This design was run with modified .lib files in place of the original ASAP7 PDK's. Gate delays, capacitances and power were changed (see the excerpt below), so these are not the results of the original ASAP7. The PDK's .lef, .gds and wire RC files are unchanged.

===== src/rtl/uart_tx_fifo.sv =====
// Buffered 8N1 UART transmitter: a small byte FIFO behind a valid/ready
// handshake feeding a start/data/stop serialiser with a fixed bit period.
module uart_tx_fifo #(
    parameter int CLKS_PER_BIT = 5208,
    parameter int FIFO_DEPTH   = 4
) (
    input  logic                          clk,
    input  logic                          rst,
    input  logic [7:0]                    tx_data,
    input  logic                          tx_valid,
    output logic                          tx_ready,
    output logic                          Tx,
    output logic                          busy,
    output logic [$clog2(FIFO_DEPTH):0]   fifo_count
);

    localparam int          PW        = $clog2(FIFO_DEPTH);
    localparam int          CW        = PW + 1;
    localparam logic [15:0] BAUD_LAST = 16'(CLKS_PER_BIT - 1);

    typedef enum logic [1:0] {
        IDLE,
        START,
        DATA,
        STOP
    } state_t;

    logic [7:0]    mem_q [FIFO_DEPTH];
    logic [PW-1:0] wr_ptr_q, wr_ptr_d;
    logic [PW-1:0] rd_ptr_q, rd_ptr_d;
    logic [CW-1:0] count_q, count_d;

    state_t        state_q, state_d;
    logic [15:0]   baud_q, baud_d;
    logic [2:0]    bit_idx_q, bit_idx_d;
    logic [7:0]    shift_q, shift_d;
    logic          tx_q, tx_d;

    logic          full;
    logic          empty;
    logic          push;
    logic          pop;
    logic          baud_done;

    assign full      = (count_q == CW'(FIFO_DEPTH));
    assign empty     = (count_q == '0);
    assign push      = tx_valid && !full;
    assign baud_done = (baud_q == BAUD_LAST);

    // A new frame is loaded from IDLE at once, or straight out of the last
    // stop-bit cycle so queued bytes stream without an idle gap.
    assign pop = !empty && ((state_q == IDLE) || ((state_q == STOP) && baud_done));

    assign tx_ready   = !full;
    assign busy       = (state_q != IDLE) || !empty;
    assign Tx         = tx_q;
    assign fifo_count = count_q;

    always_comb begin
        wr_ptr_d = wr_ptr_q;
        rd_ptr_d = rd_ptr_q;
        if (push) begin
            wr_ptr_d = wr_ptr_q + PW'(1);
        end
        if (pop) begin
            rd_ptr_d = rd_ptr_q + PW'(1);
        end
        count_d = count_q + CW'(push) - CW'(pop);
    end

    // Storage carries no reset; flushing is done by clearing pointers/count.
    always_ff @(posedge clk) begin
        if (push) begin
            mem_q[wr_ptr_q] <= tx_data;
        end
    end

    always_comb begin
        state_d   = state_q;
        baud_d    = baud_q;
        bit_idx_d = bit_idx_q;
        shift_d   = shift_q;
        tx_d      = tx_q;

        case (state_q)
            IDLE: begin
                baud_d = '0;
                tx_d   = 1'b1;
                if (pop) begin
                    shift_d = mem_q[rd_ptr_q];
                    state_d = START;
                    tx_d    = 1'b0;
                end
            end
            START: begin
                if (baud_done) begin
                    baud_d    = '0;
                    bit_idx_d = '0;
                    state_d   = DATA;
                    tx_d      = shift_q[0];
                end else begin
                    baud_d = baud_q + 16'd1;
                end
            end
            DATA: begin
                if (baud_done) begin
                    baud_d = '0;
                    if (bit_idx_q == 3'd7) begin
                        state_d = STOP;
                        tx_d    = 1'b1;
                    end else begin
                        bit_idx_d = bit_idx_q + 3'd1;
                        shift_d   = {1'b0, shift_q[7:1]};
                        tx_d      = shift_q[1];
                    end
                end else begin
                    baud_d = baud_q + 16'd1;
                end
            end
            STOP: begin
                if (baud_done) begin
                    baud_d = '0;
                    if (pop) begin
                        shift_d = mem_q[rd_ptr_q];
                        state_d = START;
                        tx_d    = 1'b0;
                    end else begin
                        state_d = IDLE;
                        tx_d    = 1'b1;
                    end
                end else begin
                    baud_d = baud_q + 16'd1;
                end
            end
            default: begin
                state_d = IDLE;
                baud_d  = '0;
                tx_d    = 1'b1;
            end
        endcase
    end

    always_ff @(posedge clk or posedge rst) begin
        if (rst) begin
            wr_ptr_q  <= '0;
            rd_ptr_q  <= '0;
            count_q   <= '0;
            state_q   <= IDLE;
            baud_q    <= '0;
            bit_idx_q <= '0;
            shift_q   <= '0;
            tx_q      <= 1'b1;
        end else begin
            wr_ptr_q  <= wr_ptr_d;
            rd_ptr_q  <= rd_ptr_d;
            count_q   <= count_d;
            state_q   <= state_d;
            baud_q    <= baud_d;
            bit_idx_q <= bit_idx_d;
            shift_q   <= shift_d;
            tx_q      <= tx_d;
        end
    end

endmodule


===== config.mk =====
export PLATFORM = asap7
export DESIGN_NAME = uart_tx_fifo
export DESIGN_NICKNAME = d
export VERILOG_FILES = /design/src/rtl/uart_tx_fifo.sv
export SDC_FILE = /design/constraint.sdc
export NUM_CORES = 1
export LEC_CHECK = 0
export BC_NLDM_LIB_FILES = /design/modified/asap7sc7p5t_AO_RVT_FF_nldm_211120.lib /design/modified/asap7sc7p5t_INVBUF_RVT_FF_nldm_220122.lib /design/modified/asap7sc7p5t_OA_RVT_FF_nldm_211120.lib /design/modified/asap7sc7p5t_SIMPLE_RVT_FF_nldm_211120.lib /design/modified/asap7sc7p5t_SEQ_RVT_FF_nldm_220123.lib
export CORE_ASPECT_RATIO = 1.5
export CORE_MARGIN = 1
export CORE_UTILIZATION = 35
export CORNER = BC
export DETAILED_ROUTE_END_ITERATION = 10
export DONT_BUFFER_PORTS = 1
export GPL_ROUTABILITY_DRIVEN = 0
export PLACE_DENSITY_LB_ADDON = 0.3
export SLEW_MARGIN = 0
export SYNTH_ARGS = -nofsm -noshare
export SYNTH_HDL_FRONTEND = slang
export SYNTH_SLANG_ARGS = --single-unit

===== constraint.sdc =====
# times in ps, capacitances in fF
create_clock -name clk -period 330 [get_ports clk]
set_input_delay 16.5 -clock clk [delete_from_list [all_inputs] [get_ports clk]]
set_output_delay 16.5 -clock clk [all_outputs]
set_load 2 [all_outputs]

===== asap7_excerpts/config.mk =====
# Some lines of asap7/config.mk
# The design's config.mk overrides what is set with ?=.
export DONT_USE_CELLS          = *x1p*_ASAP7* *xp*_ASAP7*
export DONT_USE_CELLS          += SDF* ICG*
export PLACE_DENSITY ?= 0.60
export MIN_ROUTING_LAYER       ?= M2
export MIN_CLK_ROUTING_LAYER   ?= M4
export MAX_ROUTING_LAYER       ?= M7

===== asap7_excerpts/tech.lef =====
# Some lines of asap7/lef/asap7_tech_1x_201209.lef
LAYER M1
  TYPE ROUTING ;
  DIRECTION VERTICAL ;
  PITCH 0.036 ;
  WIDTH 0.018 ;
END M1
LAYER M2
  TYPE ROUTING ;
  DIRECTION HORIZONTAL ;
  WIDTH 0.018 ;
  PITCH 0.045 0.036 ;
END M2
LAYER M3
  TYPE ROUTING ;
  DIRECTION VERTICAL ;
  PITCH 0.036 ;
  WIDTH 0.018 ;
END M3
LAYER M4
  TYPE ROUTING ;
  DIRECTION HORIZONTAL ;
  PITCH 0.048 ;
  WIDTH 0.024 ;
END M4
LAYER M5
  TYPE ROUTING ;
  DIRECTION VERTICAL ;
  PITCH 0.048 ;
  WIDTH 0.024 ;
END M5
LAYER M6
  TYPE ROUTING ;
  DIRECTION HORIZONTAL ;
  PITCH 0.064 ;
  WIDTH 0.032 ;
END M6
LAYER M7
  TYPE ROUTING ;
  DIRECTION VERTICAL ;
  PITCH 0.064 ;
  WIDTH 0.032 ;
  TYPE ROUTING ;
  DIRECTION VERTICAL ;
END M7
# Some lines of asap7/lef/asap7sc7p5t_28_R_1x_220121a.lef
SITE asap7sc7p5t
  CLASS CORE ;
  SIZE 0.054 BY 0.270 ;
END asap7sc7p5t

===== asap7_excerpts/setRC.tcl =====
# Some lines of asap7/setRC.tcl
# kohm/um and fF/um, for estimates until the routed wires are extracted.
set_layer_rc -layer M2 -resistance 4.62311E-02 -capacitance 1.84542E-01
set_layer_rc -layer M3 -resistance 3.63251E-02 -capacitance 1.53955E-01
set_layer_rc -layer M4 -resistance 2.03083E-02 -capacitance 1.89434E-01
set_layer_rc -layer M5 -resistance 1.93005E-02 -capacitance 1.71593E-01
set_layer_rc -layer M6 -resistance 1.18619E-02 -capacitance 1.76146E-01
set_layer_rc -layer M7 -resistance 1.25311E-02 -capacitance 1.47030E-01
set_wire_rc -signal -resistance 3.23151E-02 -capacitance 1.73323E-01
set_wire_rc -clock -resistance 5.13971E-02 -capacitance 1.44549E-01

===== asap7_excerpts/modified/cells.lib =====
/* modified .lib: these are not the original PDK's values */
/* An excerpt, not the whole library; the values are the modified ones that the flow read. It holds,
   for a selection of cell families, the type with the most total area after synthesis of run 1.
   Some cells of the worst setup path after synthesis of run 1 are included. Delay tables are given
   for some arcs of that path, cut to the rows and columns near its slews and loads. Further tables
   are examples, with their first few index points only. Units and nominal conditions, the same in
   each file, are given once. Everything else is left out. */
/* /design/modified/asap7sc7p5t_AO_RVT_FF_nldm_211120.lib (modified) */
library (asap7sc7p5t_AO_RVT_FF_nldm_211120) {
  delay_model : table_lookup;
  capacitive_load_unit (1,ff);
  leakage_power_unit : "1pW";
  time_unit : "1ps";
  voltage_unit : "1V";
  input_threshold_pct_fall : 50;
  input_threshold_pct_rise : 50;
  nom_voltage : 0.77;
  output_threshold_pct_fall : 50;
  output_threshold_pct_rise : 50;
  slew_lower_threshold_pct_fall : 10;
  slew_lower_threshold_pct_rise : 10;
  slew_upper_threshold_pct_fall : 90;
  slew_upper_threshold_pct_rise : 90;
  lu_table_template (delay_template_7x7_x1) {
    variable_1 : input_net_transition;
    variable_2 : total_output_net_capacitance;
  }
  power_lut_template (power_template_7x7_x1) {
    variable_1 : input_transition_time;
    variable_2 : total_output_net_capacitance;
  }
  cell (AO21x1_ASAP7_75t_R) {
    area : 0.08748;
    leakage_power () {
      value : 91.0368;
    }
    pin (Y) {
      direction : output;
      function : "(A1 * A2) + (B)";
      max_capacitance : 46.08;
      timing () {
        related_pin : "A1";
        timing_sense : positive_unate;
        timing_type : combinational;
        cell_rise (delay_template_7x7_x1) {
          index_1 ("5, 10, 20");
          index_2 ("0.72, 1.44");
          values ( \
            "17.1046, 20.2601", \
            "18.3226, 21.4831", \
            "20.339, 23.5574" \
          );
        }
      }
      internal_power () {
        related_pin : "B";
        when : "(!A1 * !A2)";
        rise_power (power_template_7x7_x1) {
          index_1 ("5, 10");
          index_2 ("0.72, 1.44, 2.88");
          values ( \
            "0.129546, 0.13564, 0.140925", \
            "0.123325, 0.12834, 0.133811" \
          );
        }
      }
    }
    pin (A1) {
      direction : input;
      capacitance : 0.564207;
    }
    pin (A2) {
      direction : input;
      capacitance : 0.577097;
    }
    pin (B) {
      direction : input;
      capacitance : 0.577361;
    }
  }
}
/* /design/modified/asap7sc7p5t_INVBUF_RVT_FF_nldm_220122.lib (modified) */
library (asap7sc7p5t_INVBUF_RVT_FF_nldm_211120) {
  lu_table_template (delay_template_7x7_x1) {
    variable_1 : input_net_transition;
    variable_2 : total_output_net_capacitance;
  }
  cell (BUFx2_ASAP7_75t_R) {
    area : 0.0729;
    leakage_power () {
      value : 81.7599;
    }
    pin (Y) {
      direction : output;
      function : "A";
      max_capacitance : 92.16;
      timing () {
        related_pin : "A";
        timing_sense : positive_unate;
        timing_type : combinational;
        cell_rise (delay_template_7x7_x1) {
          index_1 ("5, 10, 20");
          index_2 ("1.44, 2.88");
          values ( \
            "10.908, 12.8739", \
            "12.2188, 14.1796", \
            "14.5415, 16.4902" \
          );
        }
      }
    }
    pin (A) {
      direction : input;
      capacitance : 0.444322;
    }
  }
  cell (INVx1_ASAP7_75t_R) {
    area : 0.04374;
    leakage_power () {
      value : 41.0964;
    }
    pin (Y) {
      direction : output;
      function : "!A";
      max_capacitance : 46.08;
      timing () {
        related_pin : "A";
        timing_sense : negative_unate;
        timing_type : combinational;
        cell_rise (delay_template_7x7_x1) {
          index_1 ("5, 10, 20");
          index_2 ("0.72, 1.44, 2.88");
          values ( \
            "4.53029, 6.25288, 9.62597", \
            "5.8195, 7.71972, 11.0776", \
            "7.64398, 10.168, 14.1454" \
          );
        }
      }
    }
    pin (A) {
      direction : input;
      capacitance : 0.533298;
    }
  }
}
/* /design/modified/asap7sc7p5t_OA_RVT_FF_nldm_211120.lib (modified) */
library (asap7sc7p5t_OA_RVT_FF_nldm_211120) {
  lu_table_template (delay_template_7x7_x1) {
    variable_1 : input_net_transition;
    variable_2 : total_output_net_capacitance;
  }
  cell (OA211x2_ASAP7_75t_R) {
    area : 0.11664;
    leakage_power () {
      value : 172.496;
    }
    pin (Y) {
      direction : output;
      function : "(A1 * B * C) + (A2 * B * C)";
      max_capacitance : 92.16;
      timing () {
        related_pin : "A1";
        timing_sense : positive_unate;
        timing_type : combinational;
        cell_rise (delay_template_7x7_x1) {
          index_1 ("5, 10, 20");
          index_2 ("1.44, 2.88, 5.76");
          values ( \
            "15.1, 17.3499, 21.0659", \
            "16.2074, 18.3826, 22.1165", \
            "18.3394, 20.5675, 24.2873" \
          );
        }
      }
    }
    pin (A1) {
      direction : input;
      capacitance : 0.508696;
    }
    pin (A2) {
      direction : input;
      capacitance : 0.536194;
    }
    pin (B) {
      direction : input;
      capacitance : 0.410796;
    }
    pin (C) {
      direction : input;
      capacitance : 0.420425;
    }
  }
}
/* /design/modified/asap7sc7p5t_SIMPLE_RVT_FF_nldm_211120.lib (modified) */
library (asap7sc7p5t_SIMPLE_RVT_FF_nldm_250407) {
  lu_table_template (delay_template_7x7) {
    variable_1 : input_net_transition;
    variable_2 : total_output_net_capacitance;
  }
  power_lut_template (power_template_7x7) {
    variable_1 : input_transition_time;
    variable_2 : total_output_net_capacitance;
  }
  cell (AND2x4_ASAP7_75t_R) {
    area : 0.1458;
    pin (Y) {
      direction : output;
      function : "(A * B)";
      max_capacitance : 184.32;
      timing () {
        related_pin : "B";
        timing_sense : positive_unate;
        timing_type : combinational;
        cell_rise (delay_template_7x7) {
          index_1 ("5, 10, 20");
          index_2 ("2.88, 5.76");
          values ( \
            "12.7848, 15.0561", \
            "14.1107, 16.3785", \
            "16.4569, 18.7381" \
          );
        }
      }
    }
    pin (A) {
      direction : input;
      capacitance : 0.868783;
    }
    pin (B) {
      direction : input;
      capacitance : 0.837221;
    }
  }
  cell (AND3x1_ASAP7_75t_R) {
    area : 0.08748;
    cell_leakage_power : 83.1822;
    leakage_power () {
      value : 83.1822;
    }
    pin (Y) {
      direction : output;
      function : "(A * B * C)";
      max_capacitance : 46.08;
    }
    pin (A) {
      direction : input;
      capacitance : 0.503058;
    }
    pin (B) {
      direction : input;
      capacitance : 0.471584;
    }
    pin (C) {
      direction : input;
      capacitance : 0.496971;
    }
  }
  cell (FAx1_ASAP7_75t_R) {
    area : 0.20412;
    cell_leakage_power : 196.331;
    leakage_power () {
      value : 196.331;
    }
    pin (CON) {
      direction : output;
      function : "(!A * !B) + (!A * !CI) + (!B * !CI)";
      max_capacitance : 46.08;
      timing () {
        related_pin : "A";
        timing_sense : negative_unate;
        timing_type : combinational;
        cell_rise (delay_template_7x7) {
          index_1 ("5, 10");
          index_2 ("0.72, 1.44");
          values ( \
            "11.7987, 14.9738", \
            "12.9363, 16.1221" \
          );
        }
      }
    }
    pin (SN) {
      direction : output;
      function : "(A * B * !CI) + (A * !B * CI) + (!A * B * CI) + (!A * !B * !CI)";
      max_capacitance : 46.08;
    }
    pin (A) {
      direction : input;
      capacitance : 1.61419;
    }
    pin (B) {
      direction : input;
      capacitance : 1.77116;
    }
    pin (CI) {
      direction : input;
      capacitance : 1.30452;
    }
  }
  cell (NAND2x1_ASAP7_75t_R) {
    area : 0.08748;
    cell_leakage_power : 102.232;
    leakage_power () {
      value : 102.232;
    }
    pin (Y) {
      direction : output;
      function : "(!A) + (!B)";
      max_capacitance : 46.08;
      timing () {
        related_pin : "A";
        timing_sense : negative_unate;
        timing_type : combinational;
        cell_rise (delay_template_7x7) {
          index_1 ("5, 10");
          index_2 ("0.72, 1.44");
          values ( \
            "9.22838, 11.6111", \
            "11.1788, 13.5758" \
          );
        }
      }
      internal_power () {
        related_pin : "B";
        rise_power (power_template_7x7) {
          index_1 ("5, 10, 20");
          index_2 ("0.72, 1.44, 2.88");
          values ( \
            "0.248632, 0.271836, 0.293066", \
            "0.226767, 0.246899, 0.270314", \
            "0.219037, 0.231081, 0.247237" \
          );
        }
      }
    }
    pin (A) {
      direction : input;
      capacitance : 0.927923;
    }
    pin (B) {
      direction : input;
      capacitance : 0.929273;
    }
  }
  cell (NOR2x1_ASAP7_75t_R) {
    area : 0.08748;
    cell_leakage_power : 55.0475;
    leakage_power () {
      value : 55.0475;
    }
    pin (Y) {
      direction : output;
      function : "(!A * !B)";
      max_capacitance : 46.08;
      timing () {
        related_pin : "A";
        timing_sense : negative_unate;
        timing_type : combinational;
        cell_rise (delay_template_7x7) {
          index_1 ("5, 10, 20");
          index_2 ("0.72, 1.44, 2.88");
          values ( \
            "8.16867, 10.443, 14.8912", \
            "9.63594, 11.9828, 16.4533", \
            "11.5263, 14.3244, 19.2918" \
          );
        }
      }
    }
    pin (A) {
      direction : input;
      capacitance : 0.860658;
    }
    pin (B) {
      direction : input;
      capacitance : 0.87231;
    }
  }
  cell (OR3x1_ASAP7_75t_R) {
    area : 0.08748;
    cell_leakage_power : 139.789;
    leakage_power () {
      value : 139.789;
    }
    pin (Y) {
      direction : output;
      function : "(A) + (B) + (C)";
      max_capacitance : 46.08;
    }
    pin (A) {
      direction : input;
      capacitance : 0.712528;
    }
    pin (B) {
      direction : input;
      capacitance : 0.668374;
    }
    pin (C) {
      direction : input;
      capacitance : 0.704432;
    }
  }
  cell (OR5x1_ASAP7_75t_R) {
    area : 0.11664;
    pin (Y) {
      direction : output;
      function : "(A) + (B) + (C) + (D) + (E)";
      max_capacitance : 46.08;
      timing () {
        related_pin : "C";
        timing_sense : positive_unate;
        timing_type : combinational;
        cell_fall (delay_template_7x7) {
          index_1 ("20, 40");
          index_2 ("2.88, 5.76, 11.52");
          values ( \
            "56.3025, 68.0278, 88.364", \
            "60.9361, 72.7101, 93.0774" \
          );
        }
      }
      timing () {
        related_pin : "E";
        timing_sense : positive_unate;
        timing_type : combinational;
        cell_fall (delay_template_7x7) {
          index_1 ("20, 40");
          index_2 ("1.44, 2.88");
          values ( \
            "51.0158, 58.1302", \
            "54.3175, 61.4391" \
          );
        }
      }
    }
    pin (A) {
      direction : input;
      capacitance : 0.618401;
    }
    pin (B) {
      direction : input;
      capacitance : 0.569501;
    }
    pin (C) {
      direction : input;
      capacitance : 0.567317;
    }
    pin (D) {
      direction : input;
      capacitance : 0.567759;
    }
    pin (E) {
      direction : input;
      capacitance : 0.612197;
    }
  }
  cell (TIEHIx1_ASAP7_75t_R) {
    area : 0.04374;
    cell_leakage_power : 0.873494;
    leakage_power () {
      value : 0.873494;
    }
    pin (H) {
      direction : output;
      function : "1";
    }
  }
  cell (XNOR2x2_ASAP7_75t_R) {
    area : 0.16038;
    cell_leakage_power : 186.782;
    leakage_power () {
      value : 186.782;
    }
    pin (Y) {
      direction : output;
      function : "(A * B) + (!A * !B)";
      max_capacitance : 92.16;
    }
    pin (A) {
      direction : input;
      capacitance : 1.21211;
    }
    pin (B) {
      direction : input;
      capacitance : 1.13606;
    }
  }
  cell (XOR2x2_ASAP7_75t_R) {
    area : 0.16038;
    pin (Y) {
      direction : output;
      function : "(A * !B) + (!A * B)";
      max_capacitance : 92.16;
      timing () {
        related_pin : "B";
        timing_sense : non_unate;
        timing_type : combinational;
        cell_rise (delay_template_7x7) {
          index_1 ("20, 40");
          index_2 ("1.44, 2.88");
          values ( \
            "32.6051, 35.6221", \
            "37.6983, 40.7017" \
          );
        }
      }
    }
    pin (A) {
      direction : input;
      capacitance : 1.11533;
    }
    pin (B) {
      direction : input;
      capacitance : 1.21155;
    }
  }
}
/* /design/modified/asap7sc7p5t_SEQ_RVT_FF_nldm_220123.lib (modified) */
library (asap7sc7p5t_SEQ_RVT_FF_nldm_220123) {
  lu_table_template (delay_template_7x7) {
    variable_1 : input_net_transition;
    variable_2 : total_output_net_capacitance;
  }
  power_lut_template (passive_power_template_7x1) {
    variable_1 : input_transition_time;
  }
  cell (DFFASRHQNx1_ASAP7_75t_R) {
    area : 0.37908;
    leakage_power () {
      value : 207.831;
    }
    pin (QN) {
      direction : output;
      function : "IQN";
      max_capacitance : 46.08;
      timing () {
        related_pin : "CLK";
        timing_sense : non_unate;
        timing_type : rising_edge;
        cell_fall (delay_template_7x7) {
          index_1 ("5, 10");
          index_2 ("2.88, 5.76, 11.52");
          values ( \
            "37.8728, 45.6758, 58.2598", \
            "39.1185, 46.9192, 59.5027" \
          );
        }
      }
    }
    pin (CLK) {
      direction : input;
      capacitance : 0.503152;
      internal_power () {
        when : "(!D * !RESETN * !SETN * !QN)";
        rise_power (passive_power_template_7x1) {
          index_1 ("5, 10, 20");
          values ( \
            "0.337845, 0.332957, 0.328222" \
          );
        }
      }
    }
    pin (D) {
      direction : input;
      capacitance : 0.623429;
    }
    pin (RESETN) {
      direction : input;
      capacitance : 0.802909;
    }
    pin (SETN) {
      direction : input;
      capacitance : 1.16446;
    }
    ff (IQN,IQNN) {
      clear : "!SETN";
      clocked_on : "CLK";
      next_state : "!D";
      preset : "!RESETN";
    }
  }
}

The following results are with the modified .lib, not the original.
# ---- Use of the excerpt's cells after synthesis of run 1
# lib_cell count total_area_um2
set synth_cell_usage {}
lappend synth_cell_usage {DFFASRHQNx1 37 14.026}
lappend synth_cell_usage {AO21x1 42 3.674}
lappend synth_cell_usage {NAND2x1 34 2.974}
lappend synth_cell_usage {NOR2x1 25 2.187}
lappend synth_cell_usage {OA211x2 17 1.983}
lappend synth_cell_usage {AND3x1 22 1.925}
lappend synth_cell_usage {INVx1 44 1.925}
lappend synth_cell_usage {BUFx2 25 1.822}
lappend synth_cell_usage {OR3x1 19 1.662}
lappend synth_cell_usage {XNOR2x2 9 1.443}
lappend synth_cell_usage {OR5x1 5 0.583}
lappend synth_cell_usage {XOR2x2 3 0.481}
lappend synth_cell_usage {FAx1 1 0.204}
lappend synth_cell_usage {AND2x4 1 0.146}
lappend synth_cell_usage {TIEHIx1 1 0.044}
lappend synth_cell_usage {{other types (18)} 98 16.505}
lappend synth_cell_usage {total 383 51.584}

# ---- Worst setup path after synthesis of run 1, arc by arc
# No wires, ideal clock.
dict set report synth_path_start {
  path_kind {flip-flop to flip-flop}
  launch_clock_arrival_ps 0.0
}
# lib_cell arc edges in_slew_ps load_cap_fF cell_delay_ps out_arrival_ps
set synth_arcs {}
lappend synth_arcs {DFFASRHQNx1 CLK->QN rise->fall 0.0 3.64 38.7 38.7}
lappend synth_arcs {OR5x1 C->Y fall->fall 24.7 3.88 61.4 100.1}
lappend synth_arcs {OR5x1 C->Y fall->fall 37.8 4.02 65.1 165.2}
lappend synth_arcs {OR5x1 E->Y fall->fall 39.0 1.69 55.4 220.6}
lappend synth_arcs {XOR2x2 B->Y fall->rise 23.2 0.84 32.1 252.8}
lappend synth_arcs {AND2x4 B->Y rise->rise 8.5 0.62 11.9 264.7}
dict set report synth_path_end {
  arrival_time_ps 264.7
  required_time_ps 318.2
  path_slack_ps 53.5
}

The following results are with the modified .lib, not the original.
==> results of run 1 <==
worst max-delay path: stages (launching register included):
cell and delay, ps:
DFFASRHQNx1_ASAP7_75t_R 48, OR5x1_ASAP7_75t_R 43, BUFx3_ASAP7_75t_R 15, OR5x1_ASAP7_75t_R 61
OR5x1_ASAP7_75t_R 57, XOR2x2_ASAP7_75t_R 33, AND2x4_ASAP7_75t_R 12
flip-flops by register name, summed over array words and instances, names as in the netlist:
| register | count |
|---|---|
| shift_q | 8 |
| bit_idx_q | 3 |
| baud_q | 16 |
| Tx | 1 |
| state_q | 2 |
| rd_ptr_q | 2 |
| wr_ptr_q | 2 |
| fifo_count | 3 |
| mem_q | 32 |
power by group:
part | switching, W | internal [W]
Combinational | 0.000150 | 0.000227
Clock | 0.000126 | 0.0000972
Sequential | 0.0000591 | 0.000429
stage by stage:
step                instances  hold slack (ps)
detailed placement        504            21.11
floorplan                 419            20.51
finish                    544            7.828
global route              544            6.133
global placement          504            20.79
CTS                       544            6.173
cell families (layout without fill, tap and decap cells):
family,count (synthesis),in the layout,share of synthesized area [%]
buffers and inverters,71,88,7.716
other,1,37,0.08479
DFF,69,69,45.28
adders and majority gates,1,1,0.3957
AOI/OAI and AO/OA,77,77,15.40
and+or+nand+nor,152,152,27.39
xor gates and xnor gates,12,12,3.731
cell type report:
class,instances,area (µm²),area share [%]
flip-flops and latches,69,23.36,39.85
tie cells,37,1.618,2.761
clock inverters,7,1.341,2.289
inverters,44,1.925,3.284
well taps,108,3.149,5.373
repair buffers,28,2.100,3.582
multi-input cells,242,24.20,41.29
clock buffers,9,0.9185,1.567
cell usage after synthesis (4+ instances only):
cell,instances,area share (%)
OR2x2_ASAP7_75t_R,10,1.7
NAND2x1_ASAP7_75t_R,34,5.8
OA211x2_ASAP7_75t_R,17,3.8
OR4x1_ASAP7_75t_R,4,0.79
DFFASRHQNx1_ASAP7_75t_R,37,27
OAI21x1_ASAP7_75t_R,4,0.90
OR5x1_ASAP7_75t_R,5,1.1
BUFx2_ASAP7_75t_R,25,3.5
XNOR2x2_ASAP7_75t_R,9,2.8
AO21x1_ASAP7_75t_R,42,7.1
AND5x1_ASAP7_75t_R,4,0.90
AND4x1_ASAP7_75t_R,16,3.2
OA21x2_ASAP7_75t_R,6,1.2
DFFHQNx1_ASAP7_75t_R,32,18
AND3x1_ASAP7_75t_R,22,3.7
OR3x1_ASAP7_75t_R,19,3.2
NOR2x1_ASAP7_75t_R,25,4.2
INVx1_ASAP7_75t_R,44,3.7
AND2x2_ASAP7_75t_R,9,1.5
worst max-delay path by stage:
stage | from | end | slack [ps]
finish | baud_q[0] | baud_q[15] | 49
CTS | baud_q[0] | baud_q[15] | 50
global route | baud_q[0] | baud_q[15] | 43
floorplan | baud_q[2] | baud_q[15] | 54
global placement | baud_q[1] | baud_q[15] | 55
detailed placement | baud_q[0] | baud_q[15] | 52
repair_timing:
action                    CTS  global route
setup buffers               0             0
hold endpoints to repair   32             0
hold buffers               24             0
routing by layer:
metal	vias to the layer above	GRT usage (%)
M3	81	12.88
M2	1898	11.54
M1	1350	-
M5	0	1.972
M4	24	1.390
M6	0	0
M7	-	0
==> out/metrics.cfg, run 1 <==
[global_routing]
via_count_of_the_first_global_routing_pass = 3239
grt.overflow.total = 0
grt_start_max_net_pins = 38
global_route_wire_length_before_repair_mm = 1.485
global_route.usage.total_pct = 5.757

[sta]
setup-tns-final_ps = 0
timing.final.max_slew_violations = 0
slew-limit-headroom_pct = 36.39
unrepaired_setup_endpoints_after_global_routing = false
finalWorstSetupSlack_ps = 48.70
period_minus_slack_ps = 281.3
finalHoldViolCount = 0
clock.fmax_mhz = 3555
period_share_pct = 85.24
clock_skew_ps = 3.132
setup_viol = 0
tightestPinTransition_ps = 203.5

[detailed_routing]
routed-via-count = 3353
antenna_violating_nets_left = 0
maxUsedRoutingLayer = M5
drt-wirelength-per-cell_um = 1.636
drc = 0
drt-initial-drc-count = 55
wl_m2_um = 328
routed-wl-m3_um = 504
drt_wl_total_um = 890
m4RoutedLength_um = 34
dr_pass1_iterations = 4
vias_per_cell = 6.164

[clock_tree]
post_cts_resize_count = 0
clock_tree.buffer_depth = 2
cts-buffers-inserted = 9
level_count_of_the_clock_h_tree = 3
cts_num_sinks = 69
tritoncts = built
clk_pin_slew_worst_paths_ps = 15
clkLatencyLatePin_ps = 39
root_cell_of_the_clock_tree = BUFx4_ASAP7_75t_R

[pwr]
p_leak_nw = 38.98
irDropWorstVdd_uv = 2956
power_density_mw_per_mm2 = 18580
total_power_w = 0.001089

[floorplan]
design.core.area_um2 = 144.1
fp.dieW_um = 11.91
die_area_um2 = 200.9
rows = 54
io_pins = 17
initial_core_util_pct = 35.80
fp.dieH_um = 16.87

[worst_setup_path]
endpoint_kind = register
setup.worst_path.class = register to register
startpoint_type = register
cp_max_fo = 6
rr_endpoint = baud_q[15]
reg2regPathDepth = 6
worstPathRequired_ps = 357
r2r_start = baud_q[0]
ff2ff_setup_slack_ps = 49
timing.critical_path.arrival_ps = 309

[hold_path]
min_delay_path_depth = 2
hold_path_end = wr_ptr_q[0]
hold_path.startpoint = tx_valid
hp-class = primary input to register

[placement]
post_dp_cell_area_um2 = 54.60
place.port_buffers = 0
dp_hpwl_um = 649.8
pre_cts_ws_ps = 52.05

[final_layout]
drive_gt1_share_pct = 22.94
postLayoutCellArea_um2 = 58.61
syn2layout_area_growth_pct = 13.62
final_common_cell = INVx1_ASAP7_75t_R
fill_cells = 709
antenna_cells_inserted = 0
utilization_pct = 40.68
design.final.nets = 443
most-common-layout-cells = INVx1_ASAP7_75t_R (44), AO21x1_ASAP7_75t_R (42), DFFASRHQNx1_ASAP7_75t_R (37), TIEHIx1_ASAP7_75t_R (37), NAND2x1_ASAP7_75t_R (34)

[logic_synthesis]
cell_area_synth_um2 = 51.58
synthDistinctLibCells = 33
ys_seq_elements = 69
synth_ff_type = DFFASRHQNx1_ASAP7_75t_R
async_reset_ff_share_pct = 53.62
synthesis.instances = 383
yosys_warnings = 1
seq_area_frac_synth_pct = 45.28
post_synthesis_average_cell_area_um2 = 0.1347

[run]
drv.max_cap_violation_count = 0

[run_status]
run_status = finished clean

No activity file was read; power rests on OpenSTA's default activity.
==> run 2: changes to the inputs <==
- ABC_AREA: not set -> 1
The following results are with the modified .lib, not the original.
==> out/metrics.cfg, run 2 <==
[run_status]
run_status = finished clean

[logic_synthesis]
yosys_warnings = 1  ; unchanged
synth.top_cells.by_count = NAND2x1_ASAP7_75t_R (75), INVx1_ASAP7_75t_R (56), AO21x1_ASAP7_75t_R (45), DFFASRHQNx1_ASAP7_75t_R (37), OA21x2_ASAP7_75t_R (36)
synthesis.instances = 407  ; +6.3%
seq_area_frac_synth_pct = 43.20  ; -2.1 points
synthAdderAreaFrac_pct = 0.3776  ; -0.018 points
post_synthesis_average_cell_area_um2 = 0.1328  ; -1.4%
synth_comb_area_leader = simple AND/OR/NAND/NOR gates
top_cells_by_area_in_the_synthesized_netlist = DFFASRHQNx1_ASAP7_75t_R (26%), DFFHQNx1_ASAP7_75t_R (17%), NAND2x1_ASAP7_75t_R (12%), AO21x1_ASAP7_75t_R (7.3%), OA21x2_ASAP7_75t_R (6.8%)
yosys.cell_count.top_type = NAND2x1_ASAP7_75t_R
synth_ff_type = DFFASRHQNx1_ASAP7_75t_R
cell_area_synth_um2 = 54.06  ; +4.8%
synth_xor_area_share_pct = 1.807  ; -1.9 points
synthDistinctLibCells = 31  ; -6.1%
async_reset_ff_share_pct = 53.62  ; unchanged
yosysTopAreaCellShare_pct = 25.94  ; -1.2 points
ys_seq_elements = 69  ; unchanged
synth-simple-area-share_pct = 25.89  ; -1.5 points
synth_area_leader_cell = DFFASRHQNx1_ASAP7_75t_R
compound_cell_area_share_of_the_yosys_netlist_pct = 20.28  ; +4.9 points

[clock_tree]
root_cell_of_the_clock_tree = BUFx4_ASAP7_75t_R
clock_tree.buffer_depth = 2  ; unchanged
clk_pin_slew_worst_paths_ps = 15  ; about the same
cts_num_sinks = 69  ; unchanged
cts-buffers-inserted = 9  ; unchanged
clkLatencyLatePin_ps = 39  ; about the same
level_count_of_the_clock_h_tree = 3  ; unchanged
tritoncts = built

[final_layout]
antenna_cells_inserted = 0  ; unchanged
final-seq-area_um2 = 23.36  ; unchanged
utilization_pct = 40.16  ; -0.52 points
largest_reg_flops = 32  ; unchanged
final_common_cell = NAND2x1_ASAP7_75t_R
stdcell_count = 589  ; +8.3%
design.final.nets = 484  ; +9.3%
postLayoutCellArea_um2 = 61.32  ; +4.6%
drive_gt1_share_pct = 24.74  ; +1.8 points
combined_area_of_the_multi_input_logic_cells_um2 = 26.14  ; +8.0%
regMostFlops = mem_q
reg.largest.list = mem_q: 32 flops, baud_q: 16 flops, shift_q: 8 flops
syn2layout_area_growth_pct = 13.43
fill_cells = 757  ; +6.8%
most-common-layout-cells = NAND2x1_ASAP7_75t_R (75), INVx1_ASAP7_75t_R (56), AO21x1_ASAP7_75t_R (45)

[worst_setup_path]
setup.worst_path.class = register to register
endpoint_kind = register
timing.critical_path.arrival_ps = 267  ; -42 ps
worstPathRequired_ps = 358  ; about the same
startpoint_type = register
cp_max_fo = 11  ; +5

[global_routing]
grt.overflow.total = 0  ; unchanged
grtUsagem3_pct = 12.49  ; -0.39 points
grt.m4_usage_pct = 1.555  ; +0.17 points
grt_start_max_net_pins = 38  ; unchanged
global_route_wire_length_before_repair_mm = 1.528  ; +2.9%
globalRoute.busiestLayer = M3
global_route.usage.total_pct = 5.598  ; -0.16 points
global_routing_m2_resource_utilization_pct = 11.39  ; -0.15 points
via_count_of_the_first_global_routing_pass = 3306  ; +2.1%

[detailed_routing]
drt-wirelength-per-cell_um = 1.547  ; -5.5%
dr_pass1_iterations = 3  ; -1
routed-via-count = 3422  ; +2.1%
drt_wl_total_um = 911  ; +2.4%
drt-initial-drc-count = 68  ; +24%
vias_per_cell = 5.810  ; -5.7%
drc = 0  ; unchanged
antenna_violating_nets_left = 0  ; unchanged

[pwr]
power_density_mw_per_mm2 = 17030  ; -8.4%
p_leak_nw = 42.56  ; +9.2%
irDropWorstVdd_uv = 3092  ; +4.6%

[floorplan]
design.core.area_um2 = 152.7  ; +6.0%
fp.dieW_um = 12.15  ; +2.0%
rows = 56  ; +3.7%
die_area_um2 = 209.2  ; +4.1%
io_pins = 17  ; unchanged
fp.dieH_um = 17.22  ; +2.1%
initial_core_util_pct = 35.41  ; -0.39 points

[sta]
clock_skew_ps = 3.325  ; +0.1937 ps
slew-limit-headroom_pct = 71.99  ; +36 points
unrepaired_setup_endpoints_after_global_routing = false
setup-tns-final_ps = 0  ; unchanged
finalHoldViolCount = 0  ; unchanged
tightestPinTransition_ps = 89.64  ; -113.9 ps
worst_hold_slack_ps = 2.204  ; -5.623 ps
period_share_pct = 72.32  ; -13 points
clock.fmax_mhz = 4190  ; +18%
period_minus_slack_ps = 238.7  ; -42.65 ps
setup_viol = 0  ; unchanged
timing.final.max_slew_violations = 0  ; unchanged

[run]
drv.max_cap_violation_count = 0  ; unchanged

[placement]
placed_cells_incl_taps = 545  ; +8.1%
post_dp_cell_area_um2 = 57.55  ; +5.4%
dp_hpwl_um = 664.1  ; +2.2%
place.port_buffers = 0  ; unchanged

[hold_path]
hp-class = primary input to register

==> run 2: cell types whose count changed in the layout (fill, tap and decap cells not counted), moves of 9 or more <==
cell                 before  now
OR2x2_ASAP7_75t_R        10    1
NOR2x1_ASAP7_75t_R       25   15
OA211x2_ASAP7_75t_R      17    0
OAI21x1_ASAP7_75t_R       4   23
XNOR2x2_ASAP7_75t_R       9    0
INVx1_ASAP7_75t_R        44   56
OA21x2_ASAP7_75t_R        6   36
NAND2x1_ASAP7_75t_R      34   75
AND4x1_ASAP7_75t_R       16    5
OR3x1_ASAP7_75t_R        19    0
==> run 2: cells by family (layout without fill, tap and decap cells) <==
family / count (synthesis) / count (layout)
buffers and inverters: 76 / 110
adder cells (fa/ha/maj): 1 / 1
XOR/XNOR: 6 / 6
AND/OR/NAND/NOR: 145 / 145
AO/OA/AOI/OAI: 109 / 109
other: 1 / 37
flip-flops: 69 / 69
==> run 2: layout make-up <==
class / instances / share of cell area, %
clock inverters: 7 / 1.331
multi-input cells: 261 / 42.63
inverters: 65 / 5.017
clock buffers: 9 / 1.498
repair buffers: 29 / 3.471
flip-flops and latches: 69 / 38.09
well taps: 112 / 5.326
tie cells: 37 / 2.639
==> run 2: power by group <==
part / switching, W / internal [W]
logic: 0.000153 / 0.000206
clock network: 0.000120 / 0.0000929
registers: 0.0000532 / 0.000418
==> run 2: through the flow <==
step                total power, W  worst slack [ps]
finish                    0.001044             91.35
global route              0.001079             80.57
CTS                       0.001050             91.42
detailed placement       0.0008114             92.80
global placement         0.0008087             96.51
floorplan                0.0008081             123.4
==> run 2: worst max-delay path, stage by stage (launching register included) <==
cell and delay, ps:
DFFASRHQNx1_ASAP7_75t_R 46, AND2x2_ASAP7_75t_R 23, INVx1_ASAP7_75t_R 20, OAI21x1_ASAP7_75t_R 32, INVx1_ASAP7_75t_R 27, OAI21x1_ASAP7_75t_R 10
INVx1_ASAP7_75t_R 11, OAI21x1_ASAP7_75t_R 5, INVx1_ASAP7_75t_R 7, FAx1_ASAP7_75t_R 13, XOR2x2_ASAP7_75t_R 32
==> run 2: what timing repair did <==
item                      CTS  global route
hold buffers               23             5
setup buffers               0             0
resized for setup           0             0
hold endpoints to repair   68            14
==> run 2: layer usage <==
metal / vias up / wire, µm / share of wire (%)
M1: 1388 / - / -
M2: 1905 / 331 / 36
M3: 110 / 513 / 56
M4: 19 / 47 / 5.2
M5: 0 / 19 / 2.1
M6: 0 / 0 / 0
M7: - / 0 / 0
==> run 2: worst paths after layout <==
path / from / endpoint / slack, ps / cells after the start
min reg2reg: mem_q[3][5] / mem_q[3][5] / 38 / 2
max in group asynchronous: rst / Tx / 285 / 4
min: tx_data[1] / mem_q[0][1] / 2 / 3
max reg2reg: state_q[0] / fifo_count[2] / 91 / 10
min in group asynchronous: rst / baud_q[6] / 6 / 4
max: state_q[0] / fifo_count[2] / 91 / 10
==> run 3: changes to the inputs <==
- ABC_AREA: 1 -> 0
- clock period: 330 -> 205 ps (I/O delays scaled with it)
The following results are with the modified .lib, not the original.
==> out/metrics.cfg, run 3 (synthesis gave the netlist of run 1 again) <==
[global_routing]
globalRoute.busiestLayer = M3
global_route_wire_length_before_repair_mm = 1.647  ; +7.8%
grt.m4_usage_pct = 1.635  ; +0.080 points
via_count_of_the_first_global_routing_pass = 3702  ; +12%
global_routing_m2_resource_utilization_pct = 12.21  ; +0.83 points
grt_start_max_net_pins = 20  ; -47%
global_route.usage.total_pct = 6.404  ; +0.81 points
grtUsagem3_pct = 14.92  ; +2.4 points
grt.overflow.total = 0  ; unchanged

[sta]
worst_hold_slack_ps = 0.2140  ; -1.990 ps
clock.fmax_mhz = 4238  ; +1.1%
period_minus_slack_ps = 236.0  ; -2.696 ps
period_share_pct = 115.1  ; +43 points
timing.final.max_slew_violations = 0  ; unchanged
unrepaired_setup_endpoints_after_global_routing = true
slew-limit-headroom_pct = 82.24  ; +10 points
clock_skew_ps = 2.991  ; -0.3347 ps
finalWorstSetupSlack_ps = -30.96  ; -122.3 ps
finalHoldViolCount = 0  ; unchanged
setup_viol = 10  ; +10
tightestPinTransition_ps = 56.83  ; -32.80 ps

[clock_tree]
cts-buffers-inserted = 9  ; unchanged
root_cell_of_the_clock_tree = BUFx4_ASAP7_75t_R
clkLatencyLatePin_ps = 39  ; about the same
tritoncts = built
clk_pin_slew_worst_paths_ps = 15  ; about the same
cts_num_sinks = 69  ; unchanged
clock_tree.buffer_depth = 2  ; unchanged
level_count_of_the_clock_h_tree = 3  ; unchanged

[final_layout]
regMostFlops = mem_q
design.final.nets = 509  ; +5.2%
fill_cells = 728  ; -3.8%
final-seq-area_um2 = 23.36  ; unchanged
largest_reg_flops = 32  ; unchanged
drive_gt1_share_pct = 33.67  ; +8.9 points
syn2layout_area_growth_pct = 25.75
antenna_cells_inserted = 0  ; unchanged
reg.largest.list = mem_q: 32 flops, baud_q: 16 flops, shift_q: 8 flops
final_common_cell = BUFx3_ASAP7_75t_R
most-common-layout-cells = BUFx3_ASAP7_75t_R (60), INVx1_ASAP7_75t_R (44), AO21x1_ASAP7_75t_R (42)
combined_area_of_the_multi_input_logic_cells_um2 = 24.38  ; -6.7%

[detailed_routing]
dr_pass1_iterations = 3  ; unchanged
vias_per_cell = 5.987  ; +3.0%
antenna_violating_nets_left = 0  ; unchanged
drt_wl_total_um = 980  ; +7.6%
drt-wirelength-per-cell_um = 1.607  ; +3.9%
routed-via-count = 3652  ; +6.7%
drc = 0  ; unchanged
drt-initial-drc-count = 32  ; -53%

[run_status]
run_status = complete, but fails checks
failing_checks = setup timing

[worst_setup_path]
timing.critical_path.from = baud_q[1]
startpoint_type = register
cp_max_fo = 4  ; -7
setup.worst_path.class = register to register
reg2regPathDepth = 8  ; -2
cp_cell_sequence = OR3x1 > OR4x1 > OA31x2 > OA21x2 > OA21x2 > FAx1 > XNOR2x2 > XNOR2x2
worstPathRequired_ps = 234  ; -124 ps
rr_endpoint = fifo_count[2]
r2r_start = baud_q[1]
endpoint_kind = register
ff2ff_setup_slack_ps = -31  ; -122 ps
critical_path.max_stage_delay_ps = 42  ; -4 ps
crit_slowest_cell = OR4x1_ASAP7_75t_R
timing.critical_path.arrival_ps = 265  ; -2 ps

[floorplan]
io_pins = 17  ; unchanged
initial_core_util_pct = 35.80  ; +0.39 points
die_area_um2 = 200.9  ; -3.9%
fp.dieW_um = 11.91  ; -1.9%
design.core.area_um2 = 144.1  ; -5.6%
rows = 54  ; -3.6%
fp.dieH_um = 16.87  ; -2.0%

[placement]
place.port_buffers = 0  ; unchanged
pre_cts_ws_ps = -32.09  ; -124.9 ps
dp_hpwl_um = 741.5  ; +12%

[pwr]
irDropWorstVdd_uv = 4782  ; +55%
power_density_mw_per_mm2 = 27710  ; +63%
p_leak_nw = 48.02  ; +13%

[run]
drv.max_cap_violation_count = 0  ; unchanged

[hold_path]
hp-class = primary input to async pin

[run 3: how the worst max path moves through the flow]
stage                    end  slack [ps]
2_1_floorplan     baud_q[15]         -62
3_3_place_gp   fifo_count[2]         -29
3_5_place_dp   fifo_count[2]         -32
4_1_cts        fifo_count[2]         -31
5_1_grt        fifo_count[2]         -36
6_report       fifo_count[2]         -31
[run 3: final cells by class]
cell class	count	share of cell area [%]
Inverter	44	2.967
Clock buffer	9	1.416
Clock inverter	7	2.090
Tie cell	37	2.495
Timing Repair Buffer	94	12.59
Multi-Input combinational cell	242	37.58
Tap cell	108	4.855
Sequential cell	69	36.01
[run 3: metal layers]
layer	vias up	part of all wire, %	wire, µm
M1	1482	-	-
M5	0	2.2	22
M6	0	0	0
M3	110	58	568
M2	2036	35	344
M7	-	0	0
M4	24	4.5	44
[run 3: where the power goes]
part / total, W / internal [W] / leakage (nW) / switching (W)
Clock: 0.000363 / 0.000157 / 1.36 / 0.000206
Combinational: 0.000662 / 0.000399 / 36.7 / 0.000263
Sequential: 0.000772 / 0.000691 / 9.94 / 0.0000818
[run 3: stage by stage]
stage                     utilization [%]  power (W)  area (µm²)  TNS [ps]  instances
final                               45.02   0.001797       64.87    -154.8        610
after global routing                45.02   0.001856       64.87    -201.8        610
after CTS                           44.68   0.001802       64.37    -157.9        607
after detailed placement            41.16   0.001395       59.30    -143.0        557
after global placement              41.16   0.001388       59.30    -114.3        557
after floorplan                         -   0.001328       53.23    -251.5        419
[run 3: repair_timing]
action                                  in CTS  in global routing
endpoints found under the hold margin       50                  0
pin swaps                                    9                 12
gates resized for setup                      5                  4
setup buffers                                6                  3
hold buffers                                28                  0
endpoints found under the setup margin       9                 19
[run 3: worst max-delay path, delay by kind of cell (launching register included)]
kind                     cells  cell delay [ps]
AND/OR/NAND/NOR              2               76
XOR/XNOR                     2               55
adder cells (fa/ha/maj)      1               14
flip-flops                   1               40
AO/OA/AOI/OAI                3               42
